### config.mk
export PLATFORM = asap7
export DESIGN_NAME = k005297_access_seq
export DESIGN_NICKNAME = d
export VERILOG_FILES = /design/src/rtl/k005297_seq_pkg.sv /design/src/rtl/k005297_rot20_ring.sv /design/src/rtl/k005297_access_seq.sv
export SDC_FILE = /design/constraint.sdc
export NUM_CORES = 1
export LEC_CHECK = 0
export BUFFER_PORTS_ARGS = -buffer_cell BUFx2_ASAP7_75t_R
export CAP_MARGIN = 10
export CORE_MARGIN = 1.2
export CORE_UTILIZATION = 40
export CORNER = BC
export DETAILED_ROUTE_END_ITERATION = 16
export GPL_TIMING_DRIVEN = 0
export HOLD_SLACK_MARGIN = 5.0
export PLACE_DENSITY = 0.62
export SYNTH_ARGS = -nofsm -noshare
export SYNTH_HDL_FRONTEND = slang
export SYNTH_SLANG_ARGS = --single-unit
### constraint.sdc
# times in ps, capacitances in fF
create_clock -name i_MCLK -period 401 [get_ports i_MCLK]
set_input_delay 40.1 -clock i_MCLK [delete_from_list [all_inputs] [get_ports i_MCLK]]
set_output_delay 40.1 -clock i_MCLK [all_outputs]
set_load 1 [all_outputs]
### src/rtl/k005297_seq_pkg.sv
// Shared types and constants for the k005297 bubble page-access sequencer.
package k005297_seq_pkg;

  localparam int unsigned ROT_W = 20;
  localparam logic [ROT_W-1:0] ROT20_PARK = 20'h7FFFF;

  typedef enum logic [2:0] {
    IDLE,
    SPINUP,
    WAIT,
    XFER,
    COAST
  } seq_state_t;

endpackage

### src/rtl/k005297_rot20_ring.sv
// 20-phase rotation ring with rotation counter; parks at bit19 whenever not running.
module k005297_rot20_ring
  import k005297_seq_pkg::*;
#(
  parameter int unsigned CYC_W = 12
) (
  input  logic             clk_i,
  input  logic             rst_i,
  input  logic             step_i,
  input  logic             run_i,
  input  logic             clear_i,
  output logic [ROT_W-1:0] rot_o,
  output logic [CYC_W-1:0] cnt_o,
  output logic             at_park_o,
  output logic             wrap_o
);

  logic [ROT_W-1:0] ring_q, ring_d;
  logic [CYC_W-1:0] cnt_q, cnt_d;

  assign at_park_o = (ring_q == ROT20_PARK);
  assign wrap_o    = step_i & run_i & at_park_o;

  always_comb begin
    ring_d = ring_q;
    cnt_d  = cnt_q;
    if (step_i) begin
      ring_d = run_i ? {ring_q[ROT_W-2:0], ring_q[ROT_W-1]} : ROT20_PARK;
      if (clear_i) begin
        cnt_d = '0;
      end else if (wrap_o) begin
        cnt_d = cnt_q + CYC_W'(1);
      end
    end
  end

  always_ff @(posedge clk_i) begin
    if (rst_i) begin
      ring_q <= ROT20_PARK;
      cnt_q  <= '0;
    end else begin
      ring_q <= ring_d;
      cnt_q  <= cnt_d;
    end
  end

  assign rot_o = ring_q;
  assign cnt_o = cnt_q;

endmodule

### src/rtl/k005297_access_seq.sv
// Page-access sequencer: spin-up, transfer window, coast; drives the rotation ring and
// the access-window gates seen by the trigger logic.
module k005297_access_seq
  import k005297_seq_pkg::*;
#(
  parameter int unsigned CYC_W       = 12,
  parameter int unsigned SPINUP_CYC  = 2,
  parameter int unsigned COAST_CYC   = 1,
  parameter int unsigned TIMEOUT_CYC = 1024
) (
  input  logic             i_MCLK,
  input  logic             i_SYS_RST,
  input  logic             i_CLK2M_PCEN_n,
  input  logic             i_HALT,
  input  logic             i_CMD_REQ,
  input  logic             i_CMD_READ,
  output logic             o_CMD_ACK,
  input  logic             i_ACQ_START,
  input  logic             i_SWAP_START,
  input  logic             i_ACC_END,
  output logic [ROT_W-1:0] o_ROT20_n,
  output logic [CYC_W-1:0] o_CYCLECNTR,
  output logic             o_CYCLECNTR_LSB,
  output logic             o_UMODE_n,
  output logic             o_BDI_EN,
  output logic             o_FUNC_EN,
  output logic             o_XFER_EN,
  output logic             o_BUSY,
  output logic             o_DONE,
  output logic             o_ERR
);

  localparam logic [CYC_W-1:0] SPIN_V  = CYC_W'(SPINUP_CYC);
  localparam logic [CYC_W-1:0] COAST_V = CYC_W'(COAST_CYC);
  localparam logic [CYC_W-1:0] TMO_V   = CYC_W'(TIMEOUT_CYC);

  seq_state_t       state_q, state_d;
  logic             read_q, read_d, err_q, err_d, ack_q, done_q;
  logic [CYC_W-1:0] coast_q, coast_d, cnt;
  logic             step, busy, run, accept, coast_exit, at_park, wrap, win, timeout;

  assign step    = ~i_CLK2M_PCEN_n & ~i_HALT;
  assign busy    = (state_q != IDLE);
  assign timeout = (cnt >= TMO_V);
  assign accept  = step && (state_q == IDLE) && i_CMD_REQ;
  // The final coast wrap is replaced by parking, so the ring never leaves bit19 on exit.
  assign coast_exit = step && (state_q == COAST) && at_park && (coast_q == COAST_V);
  assign run        = busy & ~coast_exit;

  k005297_rot20_ring #(
    .CYC_W(CYC_W)
  ) u_ring (
    .clk_i    (i_MCLK),
    .rst_i    (i_SYS_RST),
    .step_i   (step),
    .run_i    (run),
    .clear_i  (accept),
    .rot_o    (o_ROT20_n),
    .cnt_o    (cnt),
    .at_park_o(at_park),
    .wrap_o   (wrap)
  );

  always_comb begin
    state_d = state_q;
    read_d  = read_q;
    err_d   = err_q;
    coast_d = '0;
    if (state_q == COAST) begin
      coast_d = wrap ? coast_q + CYC_W'(1) : coast_q;
    end
    if (accept) begin
      state_d = SPINUP;
      read_d  = i_CMD_READ;
      err_d   = 1'b0;
    end else if (coast_exit) begin
      state_d = IDLE;
    end else if (step) begin
      case (state_q)
        SPINUP, WAIT, XFER: begin
          if (timeout) begin
            state_d = COAST;
            err_d   = 1'b1;
          end else if (state_q == SPINUP) begin
            if ((cnt == SPIN_V) && at_park) state_d = WAIT;
          end else if (state_q == WAIT) begin
            if (read_q ? i_ACQ_START : i_SWAP_START) begin
              state_d = XFER;
            end else if (i_ACC_END) begin
              state_d = COAST;
              err_d   = 1'b1;
            end
          end else if (i_ACC_END) begin
            state_d = COAST;
          end
        end
        default: ;
      endcase
    end
  end

  always_ff @(posedge i_MCLK) begin
    if (i_SYS_RST) begin
      state_q <= IDLE;
      read_q  <= 1'b0;
      err_q   <= 1'b0;
      coast_q <= '0;
      ack_q   <= 1'b0;
      done_q  <= 1'b0;
    end else begin
      state_q <= state_d;
      read_q  <= read_d;
      err_q   <= err_d;
      coast_q <= coast_d;
      ack_q   <= accept;
      done_q  <= coast_exit;
    end
  end

  assign win             = (state_q == WAIT) || (state_q == XFER);
  assign o_CYCLECNTR     = cnt;
  assign o_CYCLECNTR_LSB = cnt[0];
  assign o_UMODE_n       = ~win;
  assign o_BDI_EN        = win & read_q;
  assign o_FUNC_EN       = busy;
  assign o_XFER_EN       = (state_q == XFER);
  assign o_BUSY          = busy;
  assign o_CMD_ACK       = ack_q;
  assign o_DONE          = done_q;
  assign o_ERR           = err_q;

endmodule

### asap7_excerpts/config.mk
# From asap7/config.mk (excerpt)
# A value set with ?= is a default, which the design's own settings replace.
export DONT_USE_CELLS          = *x1p*_ASAP7* *xp*_ASAP7*
export DONT_USE_CELLS          += SDF* ICG*
export IO_PLACER_H             ?= M4
export IO_PLACER_V             ?= M5
export MIN_ROUTING_LAYER       ?= M2
export MIN_CLK_ROUTING_LAYER   ?= M4
export MAX_ROUTING_LAYER       ?= M7
### asap7_excerpts/tech.lef
# From asap7/lef/asap7_tech_1x_201209.lef (excerpt)
LAYER M1
  TYPE ROUTING ;
  DIRECTION VERTICAL ;
  PITCH 0.036 ;
  WIDTH 0.018 ;
END M1
LAYER M2
  TYPE ROUTING ;
  DIRECTION HORIZONTAL ;
  WIDTH 0.018 ;
  PITCH 0.045 0.036 ;
END M2
LAYER M3
  TYPE ROUTING ;
  DIRECTION VERTICAL ;
  PITCH 0.036 ;
  WIDTH 0.018 ;
END M3
LAYER M4
  TYPE ROUTING ;
  DIRECTION HORIZONTAL ;
  PITCH 0.048 ;
  WIDTH 0.024 ;
END M4
LAYER M5
  TYPE ROUTING ;
  DIRECTION VERTICAL ;
  PITCH 0.048 ;
  WIDTH 0.024 ;
END M5
LAYER M6
  TYPE ROUTING ;
  DIRECTION HORIZONTAL ;
  PITCH 0.064 ;
  WIDTH 0.032 ;
END M6
LAYER M7
  TYPE ROUTING ;
  DIRECTION VERTICAL ;
  PITCH 0.064 ;
  WIDTH 0.032 ;
  TYPE ROUTING ;
  DIRECTION VERTICAL ;
END M7
# From asap7/lef/asap7sc7p5t_28_R_1x_220121a.lef (excerpt)
SITE asap7sc7p5t
  CLASS CORE ;
  SIZE 0.054 BY 0.270 ;
END asap7sc7p5t
### asap7_excerpts/setRC.tcl
# From asap7/setRC.tcl (excerpt)
# Resistance in kohm and capacitance in fF, per um of wire. Final timing uses extracted values instead.
set_layer_rc -layer M2 -resistance 4.62311E-02 -capacitance 1.84542E-01
set_layer_rc -layer M3 -resistance 3.63251E-02 -capacitance 1.53955E-01
set_layer_rc -layer M4 -resistance 2.03083E-02 -capacitance 1.89434E-01
set_layer_rc -layer M5 -resistance 1.93005E-02 -capacitance 1.71593E-01
set_layer_rc -layer M6 -resistance 1.18619E-02 -capacitance 1.76146E-01
set_layer_rc -layer M7 -resistance 1.25311E-02 -capacitance 1.47030E-01
set_wire_rc -signal -resistance 3.23151E-02 -capacitance 1.73323E-01
set_wire_rc -clock -resistance 5.13971E-02 -capacitance 1.44549E-01
### asap7_excerpts/cells.lib
/* Parts of the Liberty data used for synthesis and timing (excerpt, values as in the source).
   Cells: for some kinds of gate, the type with the most instances after synthesis. Some cells of
   the worst setup path after layout are included. Delay tables are given for some arcs of that
   path, cut to the rows and columns near its slews and loads. Further tables are examples, with
   their first few index points only. Units and nominal conditions, the same in each file, are given
   once. Everything else is left out. */
/* asap7/lib/NLDM/asap7sc7p5t_INVBUF_RVT_FF_nldm_220122.lib.gz */
library (asap7sc7p5t_INVBUF_RVT_FF_nldm_211120) {
  delay_model : table_lookup;
  capacitive_load_unit (1,ff);
  leakage_power_unit : "1pW";
  time_unit : "1ps";
  voltage_unit : "1V";
  nom_temperature : 0;
  nom_voltage : 0.77;
  operating_conditions (PVT_0P77V_0C) {
    process : 1;
    temperature : 0;
    voltage : 0.77;
  }
  lu_table_template (delay_template_7x7_x1) {
    variable_1 : input_net_transition;
    variable_2 : total_output_net_capacitance;
  }
  cell (BUFx6f_ASAP7_75t_R) {
    area : 0.1458;
    pin (Y) {
      direction : output;
      function : "A";
      timing () {
        related_pin : "A";
        timing_sense : positive_unate;
        timing_type : combinational;
        cell_fall (delay_template_7x7_x1) {
          index_1 ("10, 20");
          index_2 ("5.76, 11.52, 23.04");
          values ( \
            "14.9841, 17.745, 22.5971", \
            "18.0847, 20.795, 25.6444" \
          );
        }
      }
    }
    pin (A) {
      direction : input;
      capacitance : 1.33316;
    }
  }
  cell (INVx1_ASAP7_75t_R) {
    area : 0.04374;
    leakage_power () {
      value : 32.6162;
    }
    pin (Y) {
      direction : output;
      function : "!A";
    }
    pin (A) {
      direction : input;
      capacitance : 0.683716;
    }
  }
}
/* asap7/lib/NLDM/asap7sc7p5t_OA_RVT_FF_nldm_211120.lib.gz */
library (asap7sc7p5t_OA_RVT_FF_nldm_211120) {
  lu_table_template (delay_template_7x7_x1) {
    variable_1 : input_net_transition;
    variable_2 : total_output_net_capacitance;
  }
  cell (OA211x2_ASAP7_75t_R) {
    area : 0.11664;
    pin (Y) {
      direction : output;
      function : "(A1 * B * C) + (A2 * B * C)";
      timing () {
        related_pin : "A1";
        timing_sense : positive_unate;
        timing_type : combinational;
        cell_fall (delay_template_7x7_x1) {
          index_1 ("5, 10, 20");
          index_2 ("2.88, 5.76");
          values ( \
            "25.1284, 29.6738", \
            "26.1797, 30.7215", \
            "28.3181, 32.8476" \
          );
        }
      }
    }
    pin (A1) {
      direction : input;
      capacitance : 0.541166;
    }
    pin (A2) {
      direction : input;
      capacitance : 0.570419;
    }
    pin (B) {
      direction : input;
      capacitance : 0.437017;
    }
    pin (C) {
      direction : input;
      capacitance : 0.447261;
    }
  }
}
/* asap7/lib/NLDM/asap7sc7p5t_SIMPLE_RVT_FF_nldm_211120.lib.gz */
library (asap7sc7p5t_SIMPLE_RVT_FF_nldm_250407) {
  lu_table_template (delay_template_7x7) {
    variable_1 : input_net_transition;
    variable_2 : total_output_net_capacitance;
  }
  cell (NAND2x2_ASAP7_75t_R) {
    area : 0.1458;
    pin (Y) {
      direction : output;
      function : "(!A) + (!B)";
      timing () {
        related_pin : "B";
        timing_sense : negative_unate;
        timing_type : combinational;
        cell_rise (delay_template_7x7) {
          index_1 ("10, 20");
          index_2 ("1.44, 2.88, 5.76");
          values ( \
            "7.92297, 10.0419, 14.0515", \
            "10.1703, 12.9648, 17.418" \
          );
        }
      }
    }
    pin (A) {
      direction : input;
      capacitance : 2.09909;
    }
    pin (B) {
      direction : input;
      capacitance : 2.22176;
    }
  }
  cell (OR4x1_ASAP7_75t_R) {
    area : 0.10206;
    cell_leakage_power : 68.2901;
    leakage_power () {
      value : 68.2901;
    }
    pin (Y) {
      direction : output;
      function : "(A) + (B) + (C) + (D)";
    }
    pin (A) {
      direction : input;
      capacitance : 0.65693;
    }
    pin (B) {
      direction : input;
      capacitance : 0.613645;
    }
    pin (C) {
      direction : input;
      capacitance : 0.612334;
    }
    pin (D) {
      direction : input;
      capacitance : 0.630443;
    }
  }
  cell (OR5x1_ASAP7_75t_R) {
    area : 0.11664;
    pin (Y) {
      direction : output;
      function : "(A) + (B) + (C) + (D) + (E)";
      timing () {
        related_pin : "E";
        timing_sense : positive_unate;
        timing_type : combinational;
        cell_fall (delay_template_7x7) {
          index_1 ("5, 10, 20");
          index_2 ("1.44, 2.88");
          values ( \
            "34.6834, 39.835", \
            "35.5111, 40.6736", \
            "36.968, 42.1233" \
          );
        }
      }
    }
    pin (A) {
      direction : input;
      capacitance : 0.56734;
    }
    pin (B) {
      direction : input;
      capacitance : 0.522478;
    }
    pin (C) {
      direction : input;
      capacitance : 0.520474;
    }
    pin (D) {
      direction : input;
      capacitance : 0.52088;
    }
    pin (E) {
      direction : input;
      capacitance : 0.561649;
    }
  }
}
/* asap7/lib/NLDM/asap7sc7p5t_SEQ_RVT_FF_nldm_220123.lib */
library (asap7sc7p5t_SEQ_RVT_FF_nldm_220123) {
  lu_table_template (delay_template_7x7) {
    variable_1 : input_net_transition;
    variable_2 : total_output_net_capacitance;
  }
  power_lut_template (passive_power_template_7x1) {
    variable_1 : input_transition_time;
  }
  cell (DFFHQNx1_ASAP7_75t_R) {
    area : 0.2916;
    leakage_power () {
      value : 150.698;
    }
    pin (QN) {
      direction : output;
      function : "IQN";
      timing () {
        related_pin : "CLK";
        timing_sense : non_unate;
        timing_type : rising_edge;
        cell_fall (delay_template_7x7) {
          index_1 ("10, 20, 40");
          index_2 ("2.88, 5.76");
          values ( \
            "43.095, 51.954", \
            "45.8049, 54.6668", \
            "49.7248, 58.5865" \
          );
        }
      }
    }
    pin (CLK) {
      direction : input;
      capacitance : 0.52201;
      internal_power () {
        when : "(!D * !QN)";
        fall_power (passive_power_template_7x1) {
          index_1 ("5, 10, 20");
          values ( \
            "0.729938, 0.724046, 0.718802" \
          );
        }
      }
    }
    pin (D) {
      direction : input;
      capacitance : 0.62135;
    }
    ff (IQN,IQNN) {
      clocked_on : "CLK";
      next_state : "!D";
    }
  }
}
[Word-level counts from Yosys, hierarchy flattened]
Index checks and enable logic that the tools add are counted.
Storage, ports and cells
  register bits after elaboration: 51
Operators by class
  $lt $le $gt $ge: 1
  bitwise gates (word level): 10
  multiplexer cells: 19
  $add $sub $neg: 2
  reduce and logical (&&, ||, !) cells: 22
  equal/unequal tests: 11
Operators with widths (number)
  adder 12 x 1 -> 12 bit (second input constant): 2
  2-to-1 mux 12 bit: 2
  equality test 20 x 19 -> 1 bit (second input constant): 1
  2-to-1 mux 20 bit: 1
  2-to-1 mux 3 bit: 6
  equality test 12 x 1 -> 1 bit (second input constant): 1
  equality test 12 x 2 -> 1 bit (second input constant): 1
  greater-or-equal comparator 12 x 11 -> 1 bit (second input constant): 1
  2-to-1 mux 1 bit: 10
  nonzero test 3 bit: 3
  AND reduction 7 bit: 1
  equality test 3 x 2 -> 1 bit (second input constant): 2
  logical AND 1 bit: 6
  AND reduction 3 bit: 2
  nonzero test 2 bit: 3
  OR reduction 3 bit: 2
  AND 1 bit: 5
  != test 5 x 4 -> 1 bit (second input constant): 1
  NOT 1 bit: 5
  != test 2 bit (second input constant): 2
  OR reduction 2 bit: 2
  equality test 3 x 1 -> 1 bit (second input constant): 1
  equality test 3 bit (second input constant): 1
  logical NOT 3 bit: 1
  3 further kinds: 3

[Longest topological paths before layout]
  word-level depth: 11
  depth in mapped cells: 8
  gate-level depth less buffers: 6

[Cells and area by module]
Synthesis repeated with hierarchy kept, for this count alone.
Unflattened totals
  cells, all modules: 335
  area, all modules: 39.964 um^2
Modules (own cells, without submodules)
  k005297_rot20_ring: cells each 209, times used 1, area each 24.509 um^2, seq. area each 9.331 um^2
  k005297_access_seq: cells each 126, times used 1, area each 15.455 um^2, seq. area each 5.540 um^2

[Least setup slack after synthesis]
No wires, ideal clock.
  kind: register to register
  start point: register u_ring.ring_q[16], in the netlist u_ring.rot_o[16]
  end point: register coast_q[8]
  cell stages (with the launch flop): 8
  path slack: 164.5 ps
  period minus slack after synthesis: 236.5 ps
  arrival time: 221.4 ps
  path buffers: 1
  data required time: 386.0 ps
  cells stage by stage: DFFHQNx1 -> OR4x1 -> OR5x1 -> OR4x1 -> BUFx6f -> OR4x1 -> XOR2x2 -> AND2x2
On the way
  longest elaborated chain between the ends: 7
Ends and longest elaborated chain
  from (decl): RTL line k005297_rot20_ring.sv:18  | logic [ROT_W-1:0] ring_q, ring_d;
  from (signal assigned): RTL line k005297_rot20_ring.sv:42  | ring_q <= ring_d;
  equality test 20 x 19 -> 1 bit (*): RTL line k005297_rot20_ring.sv:21  | assign at_park_o = (ring_q == ROT20_PARK);
  logical AND 1 bit (2 in series): RTL line k005297_access_seq.sv:47  | assign coast_exit = step && (state_q == COAST) && at_park && (coast_q == COAST_V);
  NOT 1 bit (no source line)
  AND 1 bit: RTL line k005297_access_seq.sv:48  | assign run = busy & ~coast_exit;
  AND 1 bit: RTL line k005297_rot20_ring.sv:22  | assign wrap_o = step_i & run_i & at_park_o;
  AND 1 bit (*): RTL line k005297_rot20_ring.sv:22
  to (signal assigned): RTL line k005297_access_seq.sv:114  | coast_q <= coast_d;
  to (decl): RTL line k005297_access_seq.sv:39  | logic [CYC_W-1:0] coast_q, coast_d, cnt;
Mark *: on every way between the ends. The rest lies on a longest branch, timed or not.
A chain may end at the register's enable or synchronous reset.

[Worst setup path after layout]
  start point: register u_ring.ring_q[16], in the netlist u_ring.rot_o[16]
  end point: register u_ring.ring_q[18], in the netlist u_ring.rot_o[18]
On the way
  longest elaborated chain between the ends: 6
Ends and longest elaborated chain
  equality test 20 x 19 -> 1 bit: RTL line k005297_rot20_ring.sv:21
  logical AND 1 bit (2 in series): RTL line k005297_access_seq.sv:47
  NOT 1 bit (no source line)
  AND 1 bit: RTL line k005297_access_seq.sv:48
  2-to-1 mux 20 bit: RTL line k005297_rot20_ring.sv:28  | ring_d = run_i ? {ring_q[ROT_W-2:0], ring_q[ROT_W-1]} : ROT20_PARK;
Every way passes these cells.

[Cells and area after synthesis, for the excerpt's cell types]
Instances and area
  DFFHQNx1: number 51, area of all instances 14.872 um^2
  INVx1: number 44, area of all instances 1.925 um^2
  OR4x1: number 22, area of all instances 2.245 um^2
  NAND2x2: number 19, area of all instances 2.770 um^2
  OA211x2: number 6, area of all instances 0.700 um^2
  OR5x1: number 6, area of all instances 0.700 um^2
  BUFx6f: number 3, area of all instances 0.437 um^2
  other types (23): number 140, area of all instances 14.886 um^2
  all cells: number 291, area of all instances 38.535 um^2

[Worst setup path after layout, arc by arc]
Extracted parasitics: loads include the wires, and delays are computed at the effective capacitance, not at the whole load.
Start of the path
  kind: register to register
  launch clock arrival: 41.5 ps
Arcs
  DFFHQNx1: arc CLK -> QN, transitions rise -> fall, wire delay to the input 0.0 ps, slew at the input 33.5 ps, load capacitance 3.23 fF, arc delay 49.4 ps, output arrival 90.9 ps
  OR4x1: arc D -> Y, transitions fall -> fall, wire delay to the input 0.3 ps, slew at the input 27.1 ps, load capacitance 1.97 fF, arc delay 33.1 ps, output arrival 124.4 ps
  OR5x1: arc E -> Y, transitions fall -> fall, wire delay to the input 0.3 ps, slew at the input 17.0 ps, load capacitance 1.67 fF, arc delay 37.3 ps, output arrival 162.0 ps
  OR4x1: arc C -> Y, transitions fall -> fall, wire delay to the input 0.2 ps, slew at the input 16.9 ps, load capacitance 1.40 fF, arc delay 29.8 ps, output arrival 191.9 ps
  BUFx6f: arc A -> Y, transitions fall -> fall, wire delay to the input 0.1 ps, slew at the input 13.5 ps, load capacitance 8.75 fF, arc delay 16.8 ps, output arrival 208.9 ps
  OA211x2: arc A1 -> Y, transitions fall -> fall, wire delay to the input 0.4 ps, slew at the input 12.1 ps, load capacitance 2.92 fF, arc delay 26.6 ps, output arrival 235.9 ps
  BUFx6f: arc A -> Y, transitions fall -> fall, wire delay to the input 0.2 ps, slew at the input 15.1 ps, load capacitance 7.29 fF, arc delay 16.9 ps, output arrival 253.0 ps
  AO22x2: arc B1 -> Y, transitions fall -> fall, wire delay to the input 0.6 ps, slew at the input 10.6 ps, load capacitance 2.30 fF, arc delay 21.9 ps, output arrival 275.4 ps
  NAND2x2: arc B -> Y, transitions fall -> rise, wire delay to the input 0.2 ps, slew at the input 11.0 ps, load capacitance 0.69 fF, arc delay 7.0 ps, output arrival 282.6 ps
At the end point
  arrival time: 282.7 ps
  data required time: 431.6 ps
  path slack: 148.9 ps

==> flow_summary_export.csv <==
group,metric,value,unit
outcome,status,"complete, no violations",
timing,skew,4.61,ps
clock_tree,cts-root-buf,"BUFx2",
placed_design,io_buffers,49,
global_routing,m2_usage,14.1,%
yosys,yosysWarnings,1,
yosys,synth_ff_type,"DFFHQNx1",
routing,first_pass_iters,3,
clock_tree,cts_tree,"built",
clock_tree,cts_setup_buffers,0,
yosys,synth_top_cell_by_area,"DFFHQNx1",
clock_tree,postCtsHoldBufs,0,
setup_path,cp-end-kind,"register",
timing,tns,0,ps
die,start_util,42.0,%
global_routing,grt_pass1_wl,1180,um
clock_tree,clk_latency,43,ps
timing,setup_viol,0,
yosys,synthCells,291,
setup_path,crit_buf_inv,2,
clock_tree,htreeDepth,2,
timing,timing.fmax,3970,MHz
setup_path,path_max_fanout,10,
timing,hold_viol,0,
timing,worstMarginPinSlew,74.2,ps
clock_tree,cts-resized-gates,0,
timing,timing.final.ws_setup,149,ps
cells_and_area,finalNonFillerCells,418,
global_routing,busiest_layer,"M2",
yosys,synthTopCellsByArea,"DFFHQNx1 39%, AO22x2 7.6%, NAND2x2 7.2%, OR4x1 5.8%, INVx1 5.0%",
pwr,peakVddDrop,0.00215,V
die,rows,35,
yosys,synth_area,38.5,um^2
yosys,synthesis.nets,300,
yosys,seq_area_frac_synth,38.6,%
global_routing,grt_util_m4,1.76,%
setup_path,cp_cell_sequence,"OR4x1, OR5x1, OR4x1, BUFx6f, OA211x2, BUFx6f, AO22x2, NAND2x2",
cells_and_area,fin_nets,356,
placed_design,place_area,44.1,um^2
setup_path,cp.arrival,283,ps
flow_run,cap_violations,0,
cells_and_area,area_growth,16.6,%
timing,period_minus_slack,252,ps
routing,wl,707,um
yosys,synth_top_area_share,38.6,%
pwr,p_leak,32.4,nW
routing,drc,0,
global_routing,gr-usage-m3,11.2,%
cells_and_area,antenna_cells,0,
clock_tree,cts_buffers,5,
timing,finalMaxSlewViolations,0,
placed_design,gp_congestion,0.518,
timing,slew_headroom,76.8,%
timing,fin_crit_sh,62.9,%
routing,drtIter0Drc,38,
yosys,ys_types,30,
die,die_w,12.2,um
cells_and_area,fin_area,44.9,um^2
die,boundaryPins,50,
clock_tree,cts_buffer_depth,2,
yosys,ys_seq_elements,51,
die,die_h,12.2,um
worst_hold_path,hold_class,"in -> reg",
die,dieArea,149,um^2
placed_design,dpl.cell_count,410,
yosys,synth_commonest_cells,"51 x DFFHQNx1, 44 x INVx1, 22 x OR4x1",
die,core,91.9,um^2
routing,ant_nets,0,
timing,rsz0062_at_grt,"false",
setup_path,cp-start-kind,"register",
global_routing,grt_overflow,0,
placed_design,hpwl,556,um
cells_and_area,n_fill_cell,505,
global_routing,grtUsageTotal,5.92,%
pwr,power_density,6980,mW/mm^2
yosys,async_flop_share,0,%
clock_tree,clock_sinks,51,
setup_path,cp.required,432,ps
routing,routed_via_density,6.41,
yosys,avgSynthCellArea,0.132,um^2
global_routing,grt_max_degree,16,
setup_path,slowest_delay,49,ps
routing,num_vias,2681,
setup_path,cpLargestDelayFamily,"simple AND/OR/NAND/NOR gates",
routing,routedWlPerCell,1.69,um
cells_and_area,drive_gt1_share,43.1,%
setup_path,critical_path_class,"reg -> reg",
yosys,synth_most_common_cell,"DFFHQNx1",
clock_tree,clk_pin_slew,35,ps
setup_path,rrSetupSlack,149,ps
placed_design,dp_slack,152,ps
global_routing,grt_pass1_vias,2582,
setup_path,slowest_stage,"DFFHQNx1",
## registers in the layout (all words and copies together), names as in the netlist
register and cells:
read_q 1, u_ring.rot_o 20, o_CMD_ACK 1, o_DONE 1
coast_q 12, state_q 3, o_ERR 1, u_ring.cnt_o 12
## cells in the final DEF (no fill, tap or decap), types with 4 or more instances in the layout
cell	n
OR3x1	16
AND4x1	5
NAND2x2	19
OR2x2	6
OA21x2	4
OR4x1	22
NAND2x1	8
BUFx2	64
AND2x2	15
AO22x2	20
OA211x2	6
INVx1	44
OAI21x1	13
AND3x1	18
OR5x1	6
DFFHQNx1	51
## cell families after synthesis
family	count (synthesis)	share of synthesized area, %
flops	51	38.6
buf+inv	59	8.48
compound gates	48	15.8
simple gates	124	33.3
xor+xnor	9	3.86
## power by group
group / internal, W / total, W / leakage (nW) / switching, W
logic: 0.00000651 / 0.0000181 / 24.1 / 0.0000115
clock network: 0.0000416 / 0.000104 / 0.582 / 0.0000628
registers: 0.000191 / 0.000191 / 7.63 / 0.000000291
total: 0.000239 / 0.000314 / 32.4 / 0.0000746
## worst paths after layout
kind,start,end,cells after the start
hold reg to reg,o_ERR$_SDFFE_PP0P_,o_ERR$_SDFFE_PP0P_,2
setup / recovery,u_ring.rot_o[16]$_SDFFE_PP1P_,u_ring.rot_o[18]$_SDFFE_PP1P_,8
hold / removal,i_SYS_RST,o_DONE$_SDFF_PP0_,2
setup reg to reg,u_ring.rot_o[16]$_SDFFE_PP1P_,u_ring.rot_o[18]$_SDFFE_PP1P_,8
## per-stage QoR
stage	hold slack (ps)	power [W]	util (%)
floorplan	36.5	0.000213	-
finish	8.21	0.000314	48.9
detailed placement	46.5	0.000217	48.1
global route	6.79	0.000321	48.9
CTS	7.38	0.000316	48.9
global placement	46.5	0.000217	48.1
## cell type report
type	instances	area, um^2	area share, %
Multi-Input combinational cell	181	20.4	45.4
Sequential cell	51	14.9	33.1
Timing Repair Buffer	49	3.57	7.95
Tap cell	70	2.04	4.54
Inverter	45	1.98	4.41
Buffer	14	1.28	2.86
Clock buffer	7	0.714	1.59
Clock inverter	1	0.0729	0.162
## metal layers
layer | routed length [um] | vias to the layer above | share of wire [%]
M3 | 322 | 105 | 46
M4 | 48 | 34 | 6.8
M2 | 302 | 1429 | 43
M6 | 0 | 0 | 0
M5 | 33 | 0 | 4.7
M7 | 0 | - | 0
M1 | - | 1113 | -
Power figures use the tool's default switching activity.
